--- src/rtl/spi_master.sv ---
// spi_master -- command-framed SPI master.
//
// Each frame sends 11 bits, MSB first: {cmd[1], cmd[1:0], din[7:0]}.
// A read-data frame (cmd=11) then idles RD_WAIT cycles with MOSI low and
// clocks in one byte from MISO, MSB first.
//
// Handshake: start is a request and busy is the inverse of ready. A request
// is taken on a rising edge only when busy=0 at that edge, and cmd/din are
// captured at that edge. While busy=1, start is ignored and never queued.
// busy drops on the same edge that pulses done, and that edge cannot accept
// a new start, so SS_n is always high for at least one cycle between frames.
//
// Parameters
//   RD_WAIT    idle cycles between the last MOSI bit and the first MISO
//              sample of a read-data frame (legal range 1..15)
// Ports
//   clk        rising-edge clock
//   rst        synchronous active-high reset
//   start      frame request
//   cmd[1:0]   00 write-addr, 01 write-data, 10 read-addr, 11 read-data
//   din[7:0]   payload (ignored when cmd=11)
//   MISO       serial data from the slave
//   abort      (only with SPI_MASTER_ABORT_EN) ends the current frame early
//   SS_n       active-low slave select
//   MOSI       serial data to the slave (0 whenever SS_n=1)
//   busy       high from acceptance until the frame ends
//   done       one-cycle pulse at frame end (including an aborted frame)
//   dout[7:0]  last byte read; changes only when a read-data frame completes
//   rx_valid   one-cycle pulse when dout is loaded
//   fsm_state  current FSM state, for observation
//
// Optional feature: define SPI_MASTER_ABORT_EN to add the abort input.

module spi_master #(
  parameter int unsigned RD_WAIT = 3
) (
  input  logic       clk,
  input  logic       rst,
  input  logic       start,
  input  logic [1:0] cmd,
  input  logic [7:0] din,
  input  logic       MISO,
`ifdef SPI_MASTER_ABORT_EN
  input  logic       abort,
`endif
  output logic       SS_n,
  output logic       MOSI,
  output logic       busy,
  output logic       done,
  output logic [7:0] dout,
  output logic       rx_valid,
  output logic [1:0] fsm_state
);

  typedef enum logic [1:0] {
    IDLE     = 2'd0,
    SHIFT_TX = 2'd1,
    WAIT_RX  = 2'd2,
    SHIFT_RX = 2'd3
  } state_t;

  // Count value at which the wait phase ends (the counter starts at 0).
  localparam logic [3:0] WAIT_LAST = 4'(RD_WAIT - 1);

  state_t      state, state_nxt;
  logic [3:0]  cnt, cnt_nxt;
  logic [10:0] frame, frame_nxt;
  logic [7:0]  rx_sh, rx_sh_nxt;
  logic        ss_n_nxt, mosi_nxt, busy_nxt, done_nxt, rx_valid_nxt;
  logic [7:0]  dout_nxt;

  assign fsm_state = state;

  always_ff @(posedge clk) begin
    if (rst) begin
      state    <= IDLE;
      cnt      <= 4'd0;
      frame    <= 11'd0;
      rx_sh    <= 8'd0;
      SS_n     <= 1'b1;
      MOSI     <= 1'b0;
      busy     <= 1'b0;
      done     <= 1'b0;
      rx_valid <= 1'b0;
      dout     <= 8'h00;
    end else begin
      state    <= state_nxt;
      cnt      <= cnt_nxt;
      frame    <= frame_nxt;
      rx_sh    <= rx_sh_nxt;
      SS_n     <= ss_n_nxt;
      MOSI     <= mosi_nxt;
      busy     <= busy_nxt;
      done     <= done_nxt;
      rx_valid <= rx_valid_nxt;
      dout     <= dout_nxt;
    end
  end

  always_comb begin
    state_nxt    = state;
    cnt_nxt      = cnt;
    frame_nxt    = frame;
    rx_sh_nxt    = rx_sh;
    ss_n_nxt     = SS_n;
    mosi_nxt     = 1'b0;
    busy_nxt     = busy;
    done_nxt     = 1'b0;
    rx_valid_nxt = 1'b0;
    dout_nxt     = dout;

    case (state)
      IDLE: begin
        if (start && !busy) begin
          frame_nxt = {cmd[1], cmd, din};
          cnt_nxt   = 4'd0;
          ss_n_nxt  = 1'b0;
          busy_nxt  = 1'b1;
          state_nxt = SHIFT_TX;
        end
      end

      // cnt 0..10 drives frame[10]..frame[0]; the edge at cnt=11 ends the
      // transmit phase, so the last bit is held for a full cycle.
      SHIFT_TX: begin
        if (cnt == 4'd11) begin
          cnt_nxt = 4'd0;
          if (frame[9:8] == 2'b11) begin
            state_nxt = WAIT_RX;
          end else begin
            ss_n_nxt  = 1'b1;
            busy_nxt  = 1'b0;
            done_nxt  = 1'b1;
            state_nxt = IDLE;
          end
        end else begin
          mosi_nxt = frame[4'd10 - cnt];
          cnt_nxt  = cnt + 4'd1;
        end
      end

      // The edge that leaves WAIT_RX already takes the first MISO bit, so
      // the counter enters SHIFT_RX holding the number of bits captured.
      WAIT_RX: begin
        if (cnt == WAIT_LAST) begin
          rx_sh_nxt = {rx_sh[6:0], MISO};
          cnt_nxt   = 4'd1;
          state_nxt = SHIFT_RX;
        end else begin
          cnt_nxt = cnt + 4'd1;
        end
      end

      SHIFT_RX: begin
        if (cnt == 4'd8) begin
          cnt_nxt      = 4'd0;
          dout_nxt     = rx_sh;
          rx_valid_nxt = 1'b1;
          ss_n_nxt     = 1'b1;
          busy_nxt     = 1'b0;
          done_nxt     = 1'b1;
          state_nxt    = IDLE;
        end else begin
          rx_sh_nxt = {rx_sh[6:0], MISO};
          cnt_nxt   = cnt + 4'd1;
        end
      end

      default: begin
        state_nxt = IDLE;
      end
    endcase

`ifdef SPI_MASTER_ABORT_EN
    // Abort overrides whatever the frame would have done on this edge,
    // including a read completion: dout stays and rx_valid stays low.
    if (abort && busy) begin
      state_nxt    = IDLE;
      cnt_nxt      = 4'd0;
      ss_n_nxt     = 1'b1;
      mosi_nxt     = 1'b0;
      busy_nxt     = 1'b0;
      done_nxt     = 1'b1;
      rx_valid_nxt = 1'b0;
      dout_nxt     = dout;
    end
`endif
  end

endmodule

--- config.mk ---
export PLATFORM = ihp-sg13g2
export DESIGN_NAME = spi_master
export DESIGN_NICKNAME = d
export VERILOG_FILES = /design/src/rtl/spi_master.sv
export SDC_FILE = /design/constraint.sdc
export NUM_CORES = 1
export LEC_CHECK = 0
export BUFFER_PORTS_ARGS = -buffer_cell sg13g2_buf_2
export CAP_MARGIN = 15
export CORE_ASPECT_RATIO = 0.7
export CORE_MARGIN = 20
export CORE_UTILIZATION = 47
export CTS_CLUSTER_DIAMETER = 120
export DETAILED_ROUTE_END_ITERATION = 10
export PLACE_DENSITY_LB_ADDON = 0.1
export SYNTH_ARGS = -nofsm -noshare
export SYNTH_HDL_FRONTEND = slang
export SYNTH_SLANG_ARGS = --single-unit
--- constraint.sdc ---
create_clock -name clk -period 2.1 [get_ports clk]
set_clock_uncertainty 0.1 [all_clocks]
set_input_delay 0.315 -clock clk [delete_from_list [all_inputs] [get_ports clk]]
set_output_delay 0.315 -clock clk [all_outputs]
set_load 0.05 [all_outputs]
======== After elaboration in Yosys (flattened, before gate mapping) ========
Index checks and enable logic that the tools add are counted.
operators by class
  equality and inequality tests ........... 13
  reductions and logical operators ........ 12
  bitwise gates (word level) .............. 2
  magnitude comparators ................... 1
  mux-type cells .......................... 30
  $add $sub $neg .......................... 2
operator list
  kind                                                                   count
  4-bit two-way mux                                                      4
  8-bit two-way mux                                                      2
  4-bit one-hot mux with 4 select lines                                  1
  8-bit one-hot mux with 2 select lines                                  1
  1-bit two-way mux                                                      12
  2-bit != test (second input constant)                                  6
  2-bit two-way mux                                                      5
  4-bit == test (second input constant)                                  2
  2-bit one-hot mux with 4 select lines                                  1
  2-bit == test (second input constant)                                  3
  1-bit one-hot mux with 3 select lines                                  2
  4-bit by 5-bit < comparator with 1-bit output (second input constant)  1
  5-bit AND reduction                                                    1
  4-bit by 1-bit adder with 4-bit output (second input constant)         1
  1-bit binary-select mux with 4-bit select                              1
  4-bit by 2-bit == test with 1-bit output (second input constant)       1
  2-bit AND reduction                                                    2
  4-bit AND reduction                                                    1
  4-bit subtractor (first input constant)                                1
  3-bit AND reduction                                                    1
  3-bit nonzero test                                                     1
  3-bit OR reduction                                                     1
  2-bit by 1-bit == test with 1-bit output (second input constant)       1
  2-bit logical NOT                                                      1
  other kinds (6)                                                        7
storage, ports and cells
  logic and storage cells ................. 70
  input port bits ......................... 14
  bits in registers ....................... 37
  output and inout port bits .............. 15

======== Longest topological paths before layout ========
Gate-level depths: netlist of the first run.
  depth after elaboration ................. 4
  depth in mapped cells ................... 6
  depth with buffers taken out ............ 4

======== Worst setup path before layout of the first run ========
No wires, ideal clock.
  kind .................................... register -> register
  start ................................... reg state[1] (netlist: fsm_state[1])
  end ..................................... reg dout[4]
  stages on the path, launching flop included .. 6
  path buffers ............................ 2
  data required time ...................... 1.876 ns
  setup time .............................. 0.124 ns
  arrival ................................. 0.905 ns
  period minus slack after synthesis ...... 1.130 ns
  path slack .............................. 0.970 ns
  path through ............................ dfrbpq_1 -> buf_2 -> and4_1 -> buf_8 -> nand2_2 -> a21oi_2
on the way
  word-level cells in the longest chain between the ends .. 2
ends and longest elaborated chain
  element                        line  source
  start, declared                65    state_t state, state_nxt;
  start signal, assigned         87    state <= state_nxt;
  2-bit == test                  112   case (state)
  2-bit AND reduction (no line)  n/a
  end signal, assigned           96    dout <= dout_nxt;
  end, declared                  50    output logic [7:0] dout,
Every way passes these cells.
A chain may end at the register's enable or synchronous reset.

======== Worst setup path after layout of the first run ========
  start ................................... reg cnt[1]
  end ..................................... reg rx_sh[1]
on the way
  word-level cells in the longest chain between the ends .. 3
  elaborated cells on any way between the ends .. 5
  classes of those cells .................. eq/ne (4); reduce/logical (1)
ends and longest elaborated chain
  element                                                                    line      source
  start, declared                                                            66        logic [3:0] cnt, cnt_nxt;
  start signal, assigned                                                     88        cnt <= cnt_nxt;
  4-bit == test or 4-bit by 2-bit == test with 1-bit output (tied branches)  155, 145
  2-bit != test (no line)                                                    n/a
  3-bit AND reduction (no line) (*)                                          n/a
  end signal, assigned                                                       90        rx_sh <= rx_sh_nxt;
  end, declared                                                              68        logic [7:0] rx_sh, rx_sh_nxt;
Mark *: on every way between the ends. The rest lies on a longest branch, timed or not.

==> results of run 1 <==
-- stage by stage --
step	std cells	hold WS, ns	instance area (um2)
2_1_floorplan	240	0.171	3800
3_3_place_gp	267	0.179	3950
3_5_place_dp	267	0.183	3950
4_1_cts	279	0.148	4090
5_1_grt	279	0.144	4090
6_report	279	0.154	4090
-- how the worst max path moves through the flow --
stage,endpoint,slack [ns],depth (start not counted)
global placement,rx_sh[1],0.72,4
finish,rx_sh[1],0.70,4
floorplan,dout[4],0.97,5
detailed placement,rx_sh[1],0.66,4
global route,rx_sh[1],0.56,4
CTS,rx_sh[1],0.65,4
-- cell families after synthesis --
group | Yosys count
compound gates | 45
flops | 37
buf+inv | 21
simple gates | 89
other cells | 1
xor+xnor | 1
mux | 10
-- synth_stat cells (all sizes together) --
cell,n,share of area (%)
mux2,10,5.1
nand3b,1,0.36
nor3,6,1.9
o21ai,9,2.3
nor2,9,2.0
or4,2,0.82
a221oi,1,0.41
xnor2,1,0.41
buf,16,6.2
tiehi,1,0.20
or2,3,0.77
nand2b,5,1.4
nor4,1,0.31
a21oi,28,8.6
dfrbpq,37,51
and2,2,0.51
a22oi,5,1.5
nand3,3,0.77
and4,1,0.41
nand2,39,8.8
a21o,2,0.72
inv,5,0.77
nand4,1,0.31
nor2b,16,4.1
-- power groups by stage --
stage,Combinational (W),Clock (W),Sequential (W)
2_1_floorplan,0.000147,0,0.00103
6_report,0.000187,0.000325,0.00101
3_5_place_dp,0.000187,0,0.00102
4_1_cts,0.000187,0.000330,0.00101
3_3_place_gp,0.000186,0,0.00102
5_1_grt,0.000212,0.000356,0.00101
-- cell type report --
cell class                 instances  area share [%]
tie                               37            6.56
inverter                           5           0.665
clock inverter                     3           0.399
multi-input combinational        145            36.0
sequential                        37            44.3
clock buffer                       9            3.19
timing repair buffer              43            8.87
-- registers in the layout, indices dropped and copies added, names as in the netlist --
name and count:
MOSI 1, SS_n 1, busy 1, cnt 4
done 1, dout 8, frame 10, fsm_state 2
rx_sh 8, rx_valid 1
-- layout by cell type (no fill, tap or decap), types with 2 or more instances in the layout --
cell type,count
nand2_1,31
nand2_2,8
mux2_1,10
dfrbpq_1,37
and2_1,2
nor2_2,2
nand2b_1,4
nor3_2,2
or2_1,3
nor2b_1,16
nor2_1,7
buf_4,9
a22oi_1,5
buf_1,15
o21ai_1,9
inv_1,8
a21oi_2,9
nor3_1,4
nand3_1,3
a21oi_1,19
buf_2,28
or4_1,2
a21o_1,2
tiehi,37
-- layer usage --
metal | vias up | part of all wire (%) | GRT usage (%)
Metal1 | 826 | - | -
Metal3 | 2 | 48 | 9.78
Metal4 | 0 | 0.034 | 0
Metal5 | - | 0 | 0
Metal2 | 651 | 52 | 13.1
==> results.txt, run 1 <==
Least-Margin Pin Slew = 0.549 ns
1st-pass router iterations = 4
Syn avg cell area = 17.4 um2
Core ar. = 7020 um2
DRC viols = 0
Setup violators final = 0
Cell row count = 18
Synth Register Bits = 37
PD cells = 372 nW/um2
Metal3 wire len = 2790 um
Max-fanout violation count = 0
Max cap viols = 0
Metal4 wire length = 2 um
Clock Tree Buf Depth = 2
Tap cells = 0
Main combinational cell family by area after synthesis = simple AND/OR/NAND/NOR gates
Cell family contributing the most delay on the critical path = compound AO/OA/AOI/OAI gates
Fill count = 391
Die Width = 144 um
Global route overflow = 0
Setup Buffers After CTS = 0
Vias in the first global route = 1699
CTS tree = built
Number of max-slew violations in the final report = 0
Clock latency on the worst-skew pair = 0.23 ns
Post_cts resized = 0
Mapped Area = 3540 um2
Net Sw Power = 0.000295 W
Die area = 16200 um2
Status = complete, no violations
Hold_buf cts = 0
Worst stage delay on the critical path = 0.45 ns
Min-Delay Startpoint = rst
Cells after Synth = 204
Initial drt markers = 114
WP data arrival = 1.40 ns
Final period util = 66.8%
Buffers added on ports = 28
Fmax = 713 MHz
Reg-to-Reg Start = cnt[1]
Yosys Warn Count = 1
Overall Power = 0.00152 W
XOR/XNOR share of the synthesized area = 0.410%
Tmin final = 1.40 ns
Routed Antenna Nets = 0
Antenna fix cells = 0
Starting density of the core = 50.5%
Worst rel slew slack = 78.1%
Die H = 113 um
Layout cell share with drive strength beyond 1 = 21.1%
Hold crit path type = input pin to register
DR vias/cell = 5.30
Hold path depth = 2
Comb power frac = 12.2%
Metal2 Wirelength = 3010 um
FF+latch area = 1810 um2
Total negative slack = 0 ns
Setup WS pre-CTS = 0.658 ns
Register area share after synthesis = 51.2%
Critical-path top delay cell = o21ai_1
Hold EP = cnt[1]
CTS H-tree lvls = 3
Fin nets = 292
Worst Path Buf+Inv = 1
Setup crit end kind = register
Library cells used by synthesis = 32
VDD IR max = 0.00254 V
Largest net degree at the start of global routing = 9
CTS clock-pin slew for the worst setup and hold paths = 0.04 ns
Area growth syn-to-layout = 15.5%
P_leak = 198 nW
Total internal power = 0.00123 W
Clk sinks = 37
R2R setup slack = 0.70 ns
Initial antenna violation count = 0
Simple logic cell fraction of the synthesized area = 22.6%
Worst Setup Start Kind = register
Drt wl/cell = 20.8 um
R2R depth = 4
Overall routing resource usage = 5.63%
Vias = 1479
First-pass GRT wire length = 10100 um
WL final = 5800 um
Sequential group share of total power = 66.4%
Io pins = 29
Worst-path cell chain = buf_1 > a21oi_1 > o21ai_1 > mux2_1
Crit path max fanout = 8
Compound-Gate Fraction of Synth Area = 13.5%
Post-synthesis mux area share = 5.12%
Source of the critical timing path = cnt[1]
CTS root buf = buf_4
Final Core Density = 58.3%
RSZ-0062 raised after global routing = false
Gpl congestion = 0.493
FF-to-FF End = rx_sh[1]
CP required = 2.10 ns
Post-DP HPWL = 4470 um
Final hold violations = 0
Cts bufs inserted = 9
Switching portion of total power = 19.4%
Multi-input gate area = 1480 um2
Crit path kind = register to register
Setup ws final = 0.697 ns
Clock power frac = 21.3%
No activity file was read; power rests on OpenSTA's default activity.
==> run 2, diff against run 1 <==
--- a/config.mk
+++ b/config.mk
@@ -5,6 +5,7 @@
 export SDC_FILE = /design/constraint.sdc
 export NUM_CORES = 1
 export LEC_CHECK = 0
+export ABC_AREA = 1
 export BUFFER_PORTS_ARGS = -buffer_cell sg13g2_buf_2
 export CAP_MARGIN = 15
 export CORE_ASPECT_RATIO = 0.7
==> constraint.sdc (replaced) <==
create_clock -name clk -period 1.5 [get_ports clk]
set_clock_uncertainty 0.1 [all_clocks]
set_input_delay 0.225 -clock clk [delete_from_list [all_inputs] [get_ports clk]]
set_output_delay 0.225 -clock clk [all_outputs]
set_load 0.05 [all_outputs]
==> run 2 against run 1 <==
  * Non-clock buffer count shrank 5
  * Via count grew 0.88%
  * First-iteration DRC count shrank 44%
  * Flip-flop and latch count is the same
  * Largest cell class unchanged
  * Critical endpoint is now dout[4]
==> results.txt, run 2 <==
Global route overflow = 0 (unchanged)
Routed Antenna Nets = 0 (unchanged)
Total negative slack = 0 ns (unchanged)
Worst stage delay on the critical path = 0.25 ns (was 0.45 ns)
First-pass GRT wire length = 9040 um (was 10100 um)
PD cells = 662 nW/um2 (was 372 nW/um2)
Largest net degree at the start of global routing = 9 (unchanged)
Post-route cell area = 4080 um2 (was 4090 um2)
P_leak = 193 nW (was 198 nW)
Initial antenna violation count = 0 (unchanged)
Area contributors post-synth = dfrbpq_1 (53%), a21oi_1 (7.2%), nand2_1 (5.9%), o21ai_1 (5.8%), inv_1 (4.6%) (was dfrbpq_1 (51%), nand2_1 (6.3%), mux2_1 (5.1%), a21oi_1 (4.9%), nor2b_1 (4.1%))
CTS tree = built (unchanged)
Post_cts resized = 0 (unchanged)
Prevailing post-synth register cell = dfrbpq_1 (unchanged)
VDD IR max = 0.00455 V (was 0.00254 V)
Syn avg cell area = 15.4 um2 (was 17.4 um2)
Starting density of the core = 49.4% (was 50.5%)
Crit path max fanout = 8 (unchanged)
CTS clock-pin slew for the worst setup and hold paths = 0.04 ns (about the same)
1st-pass router iterations = 4 (unchanged)
Layout cell share with drive strength beyond 1 = 23.7% (was 21.1%)
Library cells used by synthesis = 23 (was 32)
Cells after Synth = 222 (was 204)
Top-count cell post-synth = dfrbpq_1 (unchanged)
Register area share after synthesis = 53.0% (was 51.2%)
Most frequent cells in the layout = dfrbpq_1 (37), tiehi (37), inv_1 (32), buf_2 (31), nand2_1 (28) (was dfrbpq_1 (37), tiehi (37), nand2_1 (31), buf_2 (28), a21oi_1 (19))
RSZ-0062 raised after global routing = false (unchanged)
Synth Register Bits = 37 (unchanged)
Vias = 1492 (was 1479)
Hold crit path type = input pin to register (unchanged)
Mapped Area = 3420 um2 (was 3540 um2)
Drt wl/cell = 18.5 um (was 20.8 um)
Initial drt markers = 64 (was 114)
CTS root buf = buf_4 (unchanged)
Setup Buffers After CTS = 0 (unchanged)
DRC viols = 0 (unchanged)
DP Area = 3930 um2 (was 3950 um2)
Top-area cell type share of the netlist area = 53.0% (was 51.2%)
Die Width = 142 um (was 144 um)
Core ar. = 6920 um2 (was 7020 um2)
WP data arrival = 1.22 ns (was 1.40 ns)
Area growth syn-to-layout = 19.2% (was 15.5%)
Least-Margin Pin Slew = 0.216 ns (was 0.549 ns)
Io pins = 29 (unchanged)
Cell row count = 18 (unchanged)
Cts bufs inserted = 9 (unchanged)
WL final = 5520 um (was 5800 um)
Final period util = 81.0% (was 66.8%)
Fin nets = 312 (was 292)
Fmax = 823 MHz (was 713 MHz)
CP required = 1.50 ns (was 2.10 ns)
Setup crit end kind = register (unchanged)
Tmin final = 1.22 ns (was 1.40 ns)
Worst rel slew slack = 91.4% (was 78.1%)
Leading area contributor after synthesis = dfrbpq_1 (unchanged)
Overall routing resource usage = 5.24% (was 5.63%)
Critical-path top delay cell = dfrbpq_1 (was o21ai_1)
Max reg flops = 10 (unchanged)
Post-DP HPWL = 4290 um (was 4470 um)
Antenna fix cells = 0 (unchanged)
Setup violators final = 0 (unchanged)
Max cap viols = 0 (unchanged)
Clock Tree Buf Depth = 2 (unchanged)
Die area = 15800 um2 (was 16200 um2)
Die H = 111 um (was 113 um)
Gpl congestion = 0.499 (was 0.493)
DR vias/cell = 4.99 (was 5.30)
Worst-path cell chain = nor2_2 > nand3_1 > buf_1 > o21ai_1 > a21oi_1 (was buf_1 > a21oi_1 > o21ai_1 > mux2_1)
Final hold violations = 0 (unchanged)
Largest Register = frame (unchanged)
Max-fanout violation count = 0 (unchanged)
Clock latency on the worst-skew pair = 0.22 ns (was 0.23 ns)
Tap cells = 0 (unchanged)
Synth top cells by count = dfrbpq_1 (37), inv_1 (29), nand2_1 (28), a21oi_1 (27), o21ai_1 (22) (was dfrbpq_1 (37), nand2_1 (31), a21oi_1 (19), nor2b_1 (16), mux2_1 (10))
Vias in the first global route = 1565 (was 1699)
Crit path kind = register to register (unchanged)
Status = complete, no violations (unchanged)
Regs by FF count = frame x10, dout x8, rx_sh x8 (unchanged)
Number of max-slew violations in the final report = 0 (unchanged)
CTS H-tree lvls = 3 (unchanged)
Buffers added on ports = 28 (unchanged)
Worst Setup Start Kind = register (unchanged)
Clk sinks = 37 (unchanged)
Yosys Warn Count = 1 (unchanged)
Hold_buf cts = 0 (unchanged)
==> run 2: cell types whose count changed after synthesis, sizes merged, moves of 4 or more <==
cell   previous run  this run
inv               5        32
nor2              9        34
nor2b            16         0
o21ai             9        22
mux2             10         0
buf              16         9
nand2            39        34
a22oi             5         1
nand3             3         7
==> run 2: worst paths after layout <==
kind / cells after the start / from / slack [ns] / endpoint
worst max-delay path: 5 / cnt[0] / 0.28 / dout[4]
worst min-delay path: 2 / rst / 0.07 / rx_sh[1]
worst max register to register: 5 / cnt[0] / 0.28 / dout[4]
worst min register to register: 2 / dout[0] / 0.19 / dout[0]
==> run 2: final cells by class <==
type,count,area [um2]
Fill cell,396,2850
Sequential cell,37,1810
Multi-Input combinational cell,143,1320
Timing Repair Buffer,38,332
Tie cell,37,269
Inverter,32,191
Clock buffer,9,131
Clock inverter,3,16.3
==> run 2: cells by family (layout without fill, tap and decap cells) <==
family	after synthesis	count (layout)	share of synthesized area (%)
AO/OA/AOI/OAI	51	51	13.7
other	1	37	0.212
AND/OR/NAND/NOR	90	90	24.2
XOR/XNOR	2	2	0.849
flip-flops	37	37	53.0
buffers and inverters	41	82	8.06
==> run 2: metrics by stage <==
| stage | power [W] | hold WS [ns] | instances | worst slack (ns) | utilization (%) |
|---|---|---|---|---|---|
| finish | 0.00270 | 0.0657 | 299 | 0.285 | 58.9 |
| global route | 0.00286 | 0.0446 | 299 | 0.176 | 58.9 |
| CTS | 0.00272 | 0.0539 | 299 | 0.282 | 58.9 |
| detailed placement | 0.00227 | 0.181 | 287 | 0.295 | 56.7 |
| global placement | 0.00226 | 0.178 | 287 | 0.342 | 56.7 |
| floorplan | 0.00211 | 0.166 | 258 | 0.405 | - |
==> run 2: critical path, delay by kind of cell, from the launching register on <==
kind | cells | cell delay [ns]
AOI/OAI and AO/OA | 2 | 0.17
buffers and inverters | 1 | 0.20
and+or+nand+nor | 2 | 0.39
DFF | 1 | 0.25
==> run 2: power breakdown <==
part | internal [W] | switching [W]
logic | 0.000198 | 0.000385
registers | 0.00157 | 0.0000921
clock network | 0.000226 | 0.000223
total | 0.00200 | 0.000701
==> run 2: layer usage <==
layer | routed length (um) | vias to the layer above | track usage (%) | share of wire, %
Metal4 | 79 | 7 | 0 | 1.4
Metal1 | - | 849 | - | -
Metal5 | 55 | - | 0 | 1.0
Metal3 | 2750 | 17 | 9.49 | 50
Metal2 | 2640 | 619 | 11.7 | 48
==> run 3, diff against run 2 <==
==> constraint.sdc (replaced) <==
create_clock -name clk -period 1.25 [get_ports clk]
set_clock_uncertainty 0.1 [all_clocks]
set_input_delay 0.1875 -clock clk [delete_from_list [all_inputs] [get_ports clk]]
set_output_delay 0.1875 -clock clk [all_outputs]
set_load 0.05 [all_outputs]
==> run 3 against run 2 <==
  * Largest power group unchanged
  * Register-to-register slack worse by 0.16 ns
  * Clock power increased by 21%
  * Critical path depth stayed put
  * Highest routed layer is now Metal4
  * Via count rose by 0.13%
==> results.txt, run 3 (synthesis results as in run 2) <==
Die Width = 142 um (unchanged)
CTS tree = built (unchanged)
FF-to-FF End = dout[5] (was dout[4])
PD cells = 796 nW/um2 (was 662 nW/um2)
Status = complete, no violations (unchanged)
Worst rel slew slack = 90.8% (was 91.4%)
Cts bufs inserted = 9 (unchanged)
1st-pass router iterations = 4 (unchanged)
Fmax = 892 MHz (was 823 MHz)
Number of max-slew violations in the final report = 0 (unchanged)
Max cap viols = 0 (unchanged)
Setup ws final = 0.129 ns (was 0.285 ns)
P_leak = 192 nW (was 193 nW)
Worst Setup Start Kind = register (unchanged)
Clk sinks = 37 (unchanged)
Setup crit end kind = register (unchanged)
Clock Tree Buf Depth = 2 (unchanged)
Global route overflow = 0 (unchanged)
Initial drt markers = 63 (was 64)
CTS root buf = buf_4 (unchanged)
Worst-path cell chain = nor2_2 > nand3_1 > buf_2 > o21ai_1 > a21oi_1 (was nor2_2 > nand3_1 > buf_1 > o21ai_1 > a21oi_1)
VDD IR max = 0.00565 V (was 0.00455 V)
Gpl congestion = 0.501 (was 0.499)
Least-Margin Pin Slew = 0.230 ns (was 0.216 ns)
Antenna fix cells = 0 (unchanged)
Critical-path top delay cell = dfrbpq_1 (unchanged)
Reg-to-Reg Start = cnt[0] (unchanged)
Overall routing resource usage = 5.36% (was 5.24%)
Drt wl/cell = 18.3 um (was 18.5 um)
R2R setup slack = 0.13 ns (was 0.28 ns)
Die H = 111 um (unchanged)
RSZ-0062 raised after global routing = false (unchanged)
Largest Register = frame (unchanged)
First-pass GRT wire length = 9230 um (was 9040 um)
DRC viols = 0 (unchanged)
Crit path kind = register to register (unchanged)
Max reg flops = 10 (unchanged)
Hold crit path type = input pin to register (unchanged)
Source of the critical timing path = cnt[0] (unchanged)
Metal3 wire len = 2880 um (was 2750 um)
Clock latency on the worst-skew pair = 0.23 ns (was 0.22 ns)
Final period util = 89.7% (was 81.0%)
Critical Path End = dout[5] (was dout[4])
CTS H-tree lvls = 3 (unchanged)
WL final = 5520 um (about the same)
Routed Antenna Nets = 0 (unchanged)
Regs by FF count = frame x10, dout x8, rx_sh x8 (unchanged)
Vias in the first global route = 1639 (was 1565)
Hold_buf cts = 0 (unchanged)
CP required = 1.26 ns (was 1.50 ns)
Tmin final = 1.12 ns (was 1.22 ns)
Total negative slack = 0 ns (unchanged)
Layout cell share with drive strength beyond 1 = 24.3% (was 23.7%)
WHS = 0.0484 ns (was 0.0657 ns)
Setup WS pre-CTS = 0.108 ns (was 0.295 ns)
Area growth syn-to-layout = 20.0% (was 19.2%)
Io pins = 29 (unchanged)
Buffers added on ports = 28 (unchanged)
Metal2 Wirelength = 2600 um (was 2640 um)
Metal4 wire length = 36 um (was 79 um)
Crit path max fanout = 8 (unchanged)
Starting density of the core = 49.4% (unchanged)
Cell row count = 18 (unchanged)
WP data arrival = 1.13 ns (was 1.22 ns)
Vias = 1494 (was 1492)
R2R depth = 5 (unchanged)
CTS clock-pin slew for the worst setup and hold paths = 0.05 ns (was 0.04 ns)
Final hold violations = 0 (unchanged)
Most frequent cells in the layout = dfrbpq_1 (37), tiehi (37), inv_1 (32), buf_2 (31), nand2_1 (28) (unchanged)
Core ar. = 6920 um2 (unchanged)
Setup violators final = 0 (unchanged)
Post-DP HPWL = 4330 um (was 4290 um)
Initial antenna violation count = 0 (unchanged)
Largest net degree at the start of global routing = 9 (unchanged)
Tap cells = 0 (unchanged)
Max-fanout violation count = 0 (unchanged)
Fin nets = 314 (was 312)
Die area = 15800 um2 (unchanged)
Worst stage delay on the critical path = 0.25 ns (about the same)
DR vias/cell = 4.96 (was 4.99)
[run 3: cell count changes in the layout (fill, tap and decap cells not counted)]
cell | previous run | this run
buf_4 | 9 | 11
[run 3: layout make-up]
class	instances	area (um2)
fillers	390	2820
flip-flops and latches	37	1810
multi-input cells	143	1320
repair buffers	40	361
tie cells	37	269
inverters	32	191
clock buffers	9	131
clock inverters	3	16.3
[run 3: report_power, final]
group          switching (W)  internal [W]
registers           0.000111       0.00189
clock network       0.000274      0.000271
logic               0.000473      0.000248
total               0.000857       0.00241
[run 3: critical path, delay by kind of cell (launching register included)]
family	cells	cell delay, ns
simple gates	2	0.33
flops	1	0.25
buf+inv	1	0.16
compound gates	2	0.15
[run 3: metal layers]
| layer | share of wire [%] | up-vias | global-route usage [%] |
|---|---|---|---|
| Metal5 | 0 | - | 0 |
| Metal4 | 0.65 | 0 | 0 |
| Metal3 | 52 | 9 | 10.1 |
| Metal2 | 47 | 630 | 11.5 |
| Metal1 | - | 855 | - |
[run 3: repair_timing]
action	4_1_cts	5_1_grt
gates resized for setup	0	2
endpoints found under the setup margin	0	5
setup buffers	0	0
[run 3: worst min-delay path by stage]
| stage | endpoint | slack [ns] | depth (start not counted) | startpoint |
|---|---|---|---|---|
| floorplan | frame[7] | 0.17 | 2 | frame[7] |
| finish | rx_sh[0] | 0.05 | 3 | MISO |
| global placement | dout[3] | 0.18 | 2 | dout[3] |
| global route | frame[3] | 0.03 | 3 | din[3] |
| CTS | rx_sh[0] | 0.04 | 3 | MISO |
| detailed placement | dout[5] | 0.18 | 2 | dout[5] |
[run 3: metrics by stage]
step	cells	total power (W)	utilization (%)	area [um2]
6_report	301	0.00327	59.3	4100
5_1_grt	301	0.00345	59.3	4100
3_3_place_gp	289	0.00273	57.1	3950
4_1_cts	301	0.00329	59.2	4100
3_5_place_dp	289	0.00274	57.1	3950
2_1_floorplan	258	0.00253	-	3680
